===== config.mk =====
export PLATFORM = asap7
export DESIGN_NAME = serial_adder
export DESIGN_NICKNAME = d
export VERILOG_FILES = /design/src/rtl/serial_adder_pkg.sv /design/src/rtl/full_adder.sv /design/src/rtl/serial_adder.sv
export SDC_FILE = /design/constraint.sdc
export NUM_CORES = 1
export LEC_CHECK = 0
export ABC_AREA = 1
export ABC_CLOCK_PERIOD_IN_PS = 150
export CAP_MARGIN = 40
export CORE_MARGIN = 2
export CORE_UTILIZATION = 36
export CORNER = BC
export DETAILED_ROUTE_END_ITERATION = 12
export DONT_BUFFER_PORTS = 1
export PLACE_DENSITY = 0.55
export SYNTH_ARGS = -nofsm -noshare
export SYNTH_HDL_FRONTEND = slang
export SYNTH_SLANG_ARGS = --single-unit

===== constraint.sdc =====
# times in ps, capacitances in fF
create_clock -name clk -period 150 [get_ports clk]
set_input_delay 15 -clock clk [delete_from_list [all_inputs] [get_ports clk]]
set_output_delay 15 -clock clk [all_outputs]
set_load 0.5 [all_outputs]

===== src/rtl/serial_adder_pkg.sv =====
// Shared definitions for the bit-serial adder: FSM state encoding and the
// counter-width helper.
package serial_adder_pkg;

  localparam logic [1:0] ST_IDLE = 2'd0;
  localparam logic [1:0] ST_RUN  = 2'd1;
  localparam logic [1:0] ST_DONE = 2'd2;

  // Bit-count counter width; it only ever has to reach WIDTH-1.
  function automatic int cnt_w(input int width);
    return (width > 1) ? $clog2(width) : 1;
  endfunction

endpackage


===== src/rtl/full_adder.sv =====
// Single-bit full adder cell, fed one operand bit per clock by serial_adder.
module full_adder (
  input  logic a,
  input  logic b,
  input  logic cin,
  output logic sout,
  output logic cout
);

  assign sout = a ^ b ^ cin;
  assign cout = (a & b) | (a & cin) | (b & cin);

endmodule


===== src/rtl/serial_adder.sv =====
// Bit-serial adder: one full_adder cell plus a carry flop add two WIDTH-bit
// operands LSB first, presenting the result with a start/done handshake.
module serial_adder
  import serial_adder_pkg::*;
#(
  parameter int WIDTH = 8
) (
  input  logic             clk,
  input  logic             rst_n,
  input  logic             start,
  input  logic [WIDTH-1:0] op_a,
  input  logic [WIDTH-1:0] op_b,
  input  logic             cin,
  output logic             busy,
  output logic             done,
  output logic [WIDTH-1:0] sum,
  output logic             cout
);

  localparam int                CNT_W    = cnt_w(WIDTH);
  localparam logic [CNT_W-1:0] CNT_LAST = CNT_W'(WIDTH - 1);

  logic [1:0]       state_q, state_d;
  logic [WIDTH-1:0] a_sh_q, a_sh_d;
  logic [WIDTH-1:0] b_sh_q, b_sh_d;
  logic [WIDTH-2:0] s_sh_q, s_sh_d;
  logic [CNT_W-1:0] cnt_q, cnt_d;
  logic             carry_q, carry_d;
  logic [WIDTH-1:0] sum_q, sum_d;
  logic             cout_q, cout_d;
  logic             busy_q, busy_d;
  logic             done_q, done_d;

  logic             fa_sout;
  logic             fa_cout;
  logic [WIDTH-1:0] s_cat;

  full_adder u_fa (
    .a    (a_sh_q[0]),
    .b    (b_sh_q[0]),
    .cin  (carry_q),
    .sout (fa_sout),
    .cout (fa_cout)
  );

  // The newest sum bit enters at the MSB; after WIDTH shifts bit 0 is at the LSB.
  assign s_cat = {fa_sout, s_sh_q};

  always_comb begin
    state_d = state_q;
    a_sh_d  = a_sh_q;
    b_sh_d  = b_sh_q;
    s_sh_d  = s_sh_q;
    cnt_d   = cnt_q;
    carry_d = carry_q;
    sum_d   = sum_q;
    cout_d  = cout_q;

    case (state_q)
      ST_IDLE, ST_DONE: begin
        if (start) begin
          a_sh_d  = op_a;
          b_sh_d  = op_b;
          carry_d = cin;
          cnt_d   = '0;
          state_d = ST_RUN;
        end else begin
          state_d = ST_IDLE;
        end
      end
      ST_RUN: begin
        s_sh_d  = s_cat[WIDTH-1:1];
        a_sh_d  = a_sh_q >> 1;
        b_sh_d  = b_sh_q >> 1;
        carry_d = fa_cout;
        if (cnt_q == CNT_LAST) begin
          sum_d   = s_cat;
          cout_d  = fa_cout;
          state_d = ST_DONE;
        end else begin
          cnt_d = cnt_q + CNT_W'(1);
        end
      end
      default: state_d = ST_IDLE;
    endcase

    busy_d = (state_d == ST_RUN);
    done_d = (state_d == ST_DONE);
  end

  always_ff @(posedge clk or negedge rst_n) begin
    if (!rst_n) begin
      state_q <= ST_IDLE;
      a_sh_q  <= '0;
      b_sh_q  <= '0;
      s_sh_q  <= '0;
      cnt_q   <= '0;
      carry_q <= 1'b0;
      sum_q   <= '0;
      cout_q  <= 1'b0;
      busy_q  <= 1'b0;
      done_q  <= 1'b0;
    end else begin
      state_q <= state_d;
      a_sh_q  <= a_sh_d;
      b_sh_q  <= b_sh_d;
      s_sh_q  <= s_sh_d;
      cnt_q   <= cnt_d;
      carry_q <= carry_d;
      sum_q   <= sum_d;
      cout_q  <= cout_d;
      busy_q  <= busy_d;
      done_q  <= done_d;
    end
  end

  assign busy = busy_q;
  assign done = done_q;
  assign sum  = sum_q;
  assign cout = cout_q;

endmodule


==> results of run 1 <==
through the flow:
stage                     setup TNS, ps  power, W
after floorplan                   -37.3   0.00162
after global placement                0   0.00168
after detailed placement          -1.18   0.00170
after CTS                             0   0.00203
after global routing                  0   0.00213
final                                 0   0.00205
final cells by class:
class | count | area [µm²]
fill | 363 | 35.9
sequential | 38 | 14.4
multi-input combinational | 82 | 9.86
timing repair buffer | 71 | 5.69
tap | 62 | 1.81
inverter | 34 | 1.69
tie | 38 | 1.66
clock buffer | 8 | 0.846
timing repair:
action / 4_1_cts / 5_1_grt
resized for setup: 0 / 2
setup endpoints to repair: 26 / 4
hold buffers: 55 / 1
pin swaps: 0 / 2
setup buffers: 4 / 1
gates cloned: 0 / 0
endpoints found under the hold margin: 59 / 1
state kept, by name, indices dropped and copies added, names as in the netlist:
signal   flops
a_sh_q       8
cout         1
carry_q      1
b_sh_q       8
s_sh_q       7
cnt_q        3
sum          8
done         1
busy         1
how the worst max path moves through the flow:
stage | to | cells past startpoint | start | slack (ps)
2_1_floorplan | a_sh_q[5]$_DFFE_PN0P_ | 7 | done$_DFF_PN0_ | -4
3_3_place_gp | sum[7]$_DFFE_PN0P_ | 4 | busy$_DFF_PN0_ | 2
3_5_place_dp | cout$_DFFE_PN0P_ | 4 | done$_DFF_PN0_ | -0.6
4_1_cts | b_sh_q[7]$_DFFE_PN0P_ | 5 | busy$_DFF_PN0_ | 3
5_1_grt | cout$_DFFE_PN0P_ | 5 | done$_DFF_PN0_ | 0.2
6_report | b_sh_q[1]$_DFFE_PN0P_ | 6 | done$_DFF_PN0_ | 2
cell families (layout without fill, tap and decap cells):
| logic type | Yosys count | after routing | synth area share [%] |
|---|---|---|---|
| other | 1 | 38 | 0.161 |
| adders and majority gates | 1 | 1 | 0.753 |
| AOI/OAI and AO/OA | 69 | 69 | 30.7 |
| DFF | 38 | 38 | 53.1 |
| and+or+nand+nor | 12 | 12 | 4.95 |
| buffers and inverters | 41 | 113 | 10.3 |
worst max-delay path, delay by kind of cell (launching register included):
| kind | cells | cell delay, ps |
|---|---|---|
| AND/OR/NAND/NOR | 1 | 14 |
| flip-flops | 1 | 46 |
| AO/OA/AOI/OAI | 2 | 29 |
| buffers and inverters | 3 | 45 |
layer usage:
metal / global-route usage, % / vias to the layer above
M1: - / 707
M2: 8.11 / 1003
M3: 8.28 / 101
M4: 1.85 / 25
M5: 1.47 / 0
M6: 0 / 0
M7: 0 / -
power by group:
group | internal [W] | switching (W)
registers | 0.000620 | 0.000125
logic | 0.000405 | 0.000642
clock network | 0.000128 | 0.000126
total | 0.00115 | 0.000893
layout by cell type (no fill, tap or decap):
cell,Yosys,routed
BUFx2,0,62
BUFx8,0,1
AND2x2,1,1
NAND2x1,2,2
BUFx3,2,10
INVx8,1,1
AOI22x1,15,15
NAND2x2,3,3
INVx1,31,31
BUFx12,0,1
OAI21x1,43,43
TIEHIx1,1,38
AO32x1,1,1
AOI21x1,1,1
NOR2x1,3,3
FAx1,1,1
AO21x1,7,7
OR2x2,1,1
DFFASRHQNx1,38,38
INVx4,1,1
AO22x1,2,2
INVx5,1,1
BUFx6f,2,5
NOR2x2,2,2
==> summary.md, run 1 <==
| Metric | Value |
|---|---|
| Outcome | completed |
| Clock skew | 3.96 ps |
| Hold Path Class | input pin to async pin |
| Ratio of cells with drive above 1 in the final layout | 32.8% |
| CTS Buffer Depth | 2 |
| WL M3 | 261 µm |
| Final worst slack | 2.39 ps |
| First-pass GRT wire length | 856 µm |
| Die W | 12.7 µm |
| Final period util | 98.4% |
| Clock Sinks | 38 |
| Cell Count, Final, Fillers Out | 333 |
| Worst-Margin Slew | 121 ps |
| Min Tclk post-route | 148 ps |
| Placed cells | 264 |
| Final Hold Viols | 0 |
| Wl on M2 | 180 µm |
| CTS tree | built |
| M4 wire length | 49 µm |
| Total iterations of the first detailed-routing run | 2 |
| Power density over the cells | 56900 nW/µm² |
| Slowest stage cell, crit path | DFFASRHQNx1 |
| Slew Viols, Final | 0 |
| Grt ovf | 0 |
| Cts bufs inserted | 5 |
| RSZ-0062 raised after global routing | no |
| Synthesized area per cell | 0.167 µm² |
| DP HPWL | 373 µm |
| Peak supply drop | 10.9 mV |
| Largest area contributor in the netlist | DFFASRHQNx1 |
| Final setup viols | 0 |
| Post-route cell area | 36.0 µm² |
| DR WL/cell | 1.55 µm |
| Hold_ws | 5.45 ps |
| Max-cap violations | 0 |
| Vias | 1836 |
| Mapped Area | 27.1 µm² |
| Largest net degree at the start of global routing | 39 |
| Number of port buffers | 0 |
| Worst EP arrival | 183 ps |
| FF-to-FF Start | done$_DFF_PN0_ |
| Syn Inst Count | 162 |
| Worst rel slew slack | 62.0% |
| Core Util, Final | 50.0% |
| Number of global-route vias before repair | 1764 |
| Slowest cell delay on critical path | 46 ps |
| Register-to-Register Path Depth | 6 |
| Clock Latency Late Sink | 39 ps |
| Overall routing resource usage | 4.05% |
| Ports | 31 |
| DRT antenna net count | 0 |
| # nets final | 291 |
| CP most frequent cell | BUFx6f |
| Pre-CTS setup slack | -0.559 ps |
| Fmax | 6770 MHz |
| Critical Path, Cell by Cell | BUFx6f > INVx8 > NOR2x2 > BUFx6f > AOI22x1 > OAI21x1 |
| H-tree depth | 2 |
| DRT iter0 DRCs | 79 |
| Die H | 12.7 µm |
| Leak pwr | 15.2 nW |
| # DRC | 0 |
| Starting density of the core | 37.7% |
| FF-to-FF setup slack | 2 ps |
| Rows | 31 |
| Worst setup EP type | flip-flop |
| Routability cong. | 0.544 |
| Post-synth top area share | 53.1% |
| Total wire length | 517 µm |
| Top area cells in the synthesized netlist | DFFASRHQNx1 53%, OAI21x1 19%, AOI22x1 8.1% |
| Placed Area | 30.4 µm² |
| Top_reg_cell synth | DFFASRHQNx1 |
| CTS clk-pin slew, worst paths | 26 ps |
| Core Region | 71.9 µm² |
| ANT cells | 0 |
| WS Path Type | flip-flop to flip-flop |
| Post-synth top cells | 43 x OAI21x1, 38 x DFFASRHQNx1, 31 x INVx1 |
| Distinct cell type count after synthesis | 23 |
| Most frequent cell after synthesis | OAI21x1 |
| Worst setup SP type | flip-flop |
| Crit path max fanout | 14 |
| Async set-or-reset flop fraction in the synthesized netlist | 100% |
| Drt via density | 5.51 |
| Root buffer cell | BUFx2 |
| Seq/Total Area, Yosys | 53.1% |
| Yosys reg bits | 38 |
| Die area | 161 µm² |
| Synth Warn # | 1 |
| FF-to-FF End | b_sh_q[1]$_DFFE_PN0P_ |
| P&R area growth vs syn | 32.7% |
| Top sig layer | M5 |
| WP data required | 185 ps |
No activity file was read; power rests on OpenSTA's default activity.
==> run 2: changes to the inputs <==
--- a/config.mk
+++ b/config.mk
@@ -13,6 +13,7 @@
 export CORNER = BC
 export DETAILED_ROUTE_END_ITERATION = 12
 export DONT_BUFFER_PORTS = 1
+export MAX_ROUTING_LAYER = M5
 export PLACE_DENSITY = 0.55
 export SYNTH_ARGS = -nofsm -noshare
 export SYNTH_HDL_FRONTEND = slang
==> run 2 against run 1 <==
Against the previous run:
- hold slack improved by 0.22 ps
- via count grew 0.44%
- first-iteration DRC count fell by 6.3%
- flip-flop and latch count did not move
- clock power hardly changed
- sequential share of layout area decreased by 0.13 points
- clock-buffer cell count unchanged
- combinational power barely moved
- clock skew grew 0.19 ps
- critical endpoint unchanged
- largest cell class unchanged
- largest power group unchanged
==> summary.md, run 2 (synthesis results as in run 1) <==
| Metric | Value |
|---|---|
| Register-to-Register Path Depth | 6 (unchanged) |
| Commonest non-fill, non-tap cell in the layout | BUFx2 (unchanged) |
| Total wire length | 517 µm (unchanged) |
| RSZ-0062 raised after global routing | yes (was no) |
| Outcome | completed (unchanged) |
| Largest net degree at the start of global routing | 39 (unchanged) |
| H-tree depth | 2 (unchanged) |
| Number of global-route vias before repair | 1783 (was 1764) |
| Clock Latency Late Sink | 40 ps (was 39 ps) |
| Worst rel slew slack | 60.9% (was 62.0%) |
| Cts bufs inserted | 5 (unchanged) |
| Number of port buffers | 0 (unchanged) |
| CTS Buffer Depth | 2 (unchanged) |
| # nets final | 291 (unchanged) |
| Min Tclk post-route | 148 ps (about the same) |
| Final Hold Viols | 0 (unchanged) |
| Clock Sinks | 38 (unchanged) |
| Crit path max fanout | 14 (unchanged) |
| DP HPWL | 364 µm (was 373 µm) |
| DR WL/cell | 1.55 µm (unchanged) |
| Core Region | 71.9 µm² (unchanged) |
| Post-route cell area | 36.1 µm² (was 36.0 µm²) |
| Fmax | 6740 MHz (was 6770 MHz) |
| CTS tree | built (unchanged) |
| Max-cap violations | 0 (unchanged) |
| P&R area growth vs syn | 33.1% (was 32.7%) |
| Ratio of cells with drive above 1 in the final layout | 32.8% (unchanged) |
| Total iterations of the first detailed-routing run | 3 (was 2) |
| Leak pwr | 15.4 nW (was 15.2 nW) |
| First-pass GRT wire length | 846 µm (was 856 µm) |
| Final period util | 98.9% (was 98.4%) |
| CTS clk-pin slew, worst paths | 27 ps (was 26 ps) |
| Ports | 31 (unchanged) |
| Clock skew | 4.15 ps (was 3.96 ps) |
| Die H | 12.7 µm (unchanged) |
| FF-to-FF setup slack | 2 ps (about the same) |
| Vias | 1844 (was 1836) |
| WP data required | 185 ps (about the same) |
| Hold_ws | 5.68 ps (was 5.45 ps) |
| Commonest cells after routing, fill and taps aside | 62 x BUFx2, 43 x OAI21x1, 38 x DFFASRHQNx1, 38 x TIEHIx1, 31 x INVx1 (unchanged) |
| WS Path Type | flip-flop to flip-flop (unchanged) |
| Routability cong. | 0.586 (was 0.544) |
| DRT iter0 DRCs | 74 (was 79) |
| Placed Area | 30.4 µm² (unchanged) |
| Overall power | 0.00205 W (about the same) |
| Worst setup EP type | flip-flop (unchanged) |
| Worst setup SP type | flip-flop (unchanged) |
| Die W | 12.7 µm (unchanged) |
| Rows | 31 (unchanged) |
| Worst EP arrival | 183 ps (about the same) |
| ANT cells | 0 (unchanged) |
| Slew Viols, Final | 0 (unchanged) |
| Worst-Margin Slew | 125 ps (was 121 ps) |
| Hold Path Class | input pin to flip-flop (was input pin to async pin) |
| Hold depth | 3 |
| DRT antenna net count | 0 (unchanged) |
| Starting density of the core | 37.7% (unchanged) |
| Overall routing resource usage | 5.25% (was 4.05%) |
| Final setup viols | 0 (unchanged) |
| Power density over the cells | 56800 nW/µm² (was 56900 nW/µm²) |
| # DRC | 0 (unchanged) |
| Peak supply drop | 11.5 mV (was 10.9 mV) |
| Drt via density | 5.54 (was 5.51) |
| Grt ovf | 0 (unchanged) |
| Die area | 161 µm² (unchanged) |
| Root buffer cell | BUFx2 (unchanged) |
-- run 2: metal layers --
metal	up-vias	share of wire, %	wire [µm]	global-route usage, %
M3	80	51	263	8.17
M1	707	-	-	-
M5	0	4.8	25	1.53
M7	-	0	0	-
M4	25	7.0	36	1.73
M6	0	0	0	-
M2	1032	37	190	8.24
-- run 2: what timing repair did --
action,in CTS,in global routing
setup buffers,4,1
endpoints found under the hold margin,59,1
resized for setup,0,4
setup endpoints to repair,26,11
hold buffers,55,1
pin swaps,0,2
-- run 2: critical path: stages (launching register included) --
cell	delay (ps)
DFFASRHQNx1	46
BUFx6f	18
INVx8	6
NOR2x2	14
BUFx6f	21
AOI22x1	19
OAI21x1	10
-- run 2: stage by stage --
| step | setup slack (ps) | TNS (ps) | cells | utilization [%] |
|---|---|---|---|---|
| floorplan | -3.73 | -37.3 | 199 | - |
| detailed placement | -0.174 | -0.348 | 264 | 42.3 |
| finish | 1.72 | 0 | 333 | 50.2 |
| global placement | 1.68 | 0 | 264 | 42.3 |
| CTS | 2.93 | 0 | 331 | 49.7 |
| global route | -0.0928 | -0.240 | 333 | 50.2 |
-- run 2: final timing paths --
check | start | endpoint
setup reg to reg | done$_DFF_PN0_ | b_sh_q[1]$_DFFE_PN0P_
min in group asynchronous | rst_n | done$_DFF_PN0_
hold reg to reg | a_sh_q[6]$_DFFE_PN0P_ | a_sh_q[6]$_DFFE_PN0P_
setup / recovery | done$_DFF_PN0_ | b_sh_q[1]$_DFFE_PN0P_
max in group asynchronous | rst_n | b_sh_q[2]$_DFFE_PN0P_
hold / removal | start | b_sh_q[7]$_DFFE_PN0P_
-- run 2: power by group --
group | total [W] | switching [W] | internal [W]
logic | 0.00105 | 0.000642 | 0.000409
registers | 0.000745 | 0.000126 | 0.000620
clock network | 0.000254 | 0.000126 | 0.000128
-- run 2: area by class of cell --
| type | instances | area (µm²) |
|---|---|---|
| Inverter | 34 | 1.69 |
| Clock buffer | 8 | 0.846 |
| Multi-Input combinational cell | 82 | 9.94 |
| Tap cell | 62 | 1.81 |
| Fill cell | 344 | 35.8 |
| Sequential cell | 38 | 14.4 |
| Tie cell | 38 | 1.66 |
| Timing Repair Buffer | 71 | 5.72 |
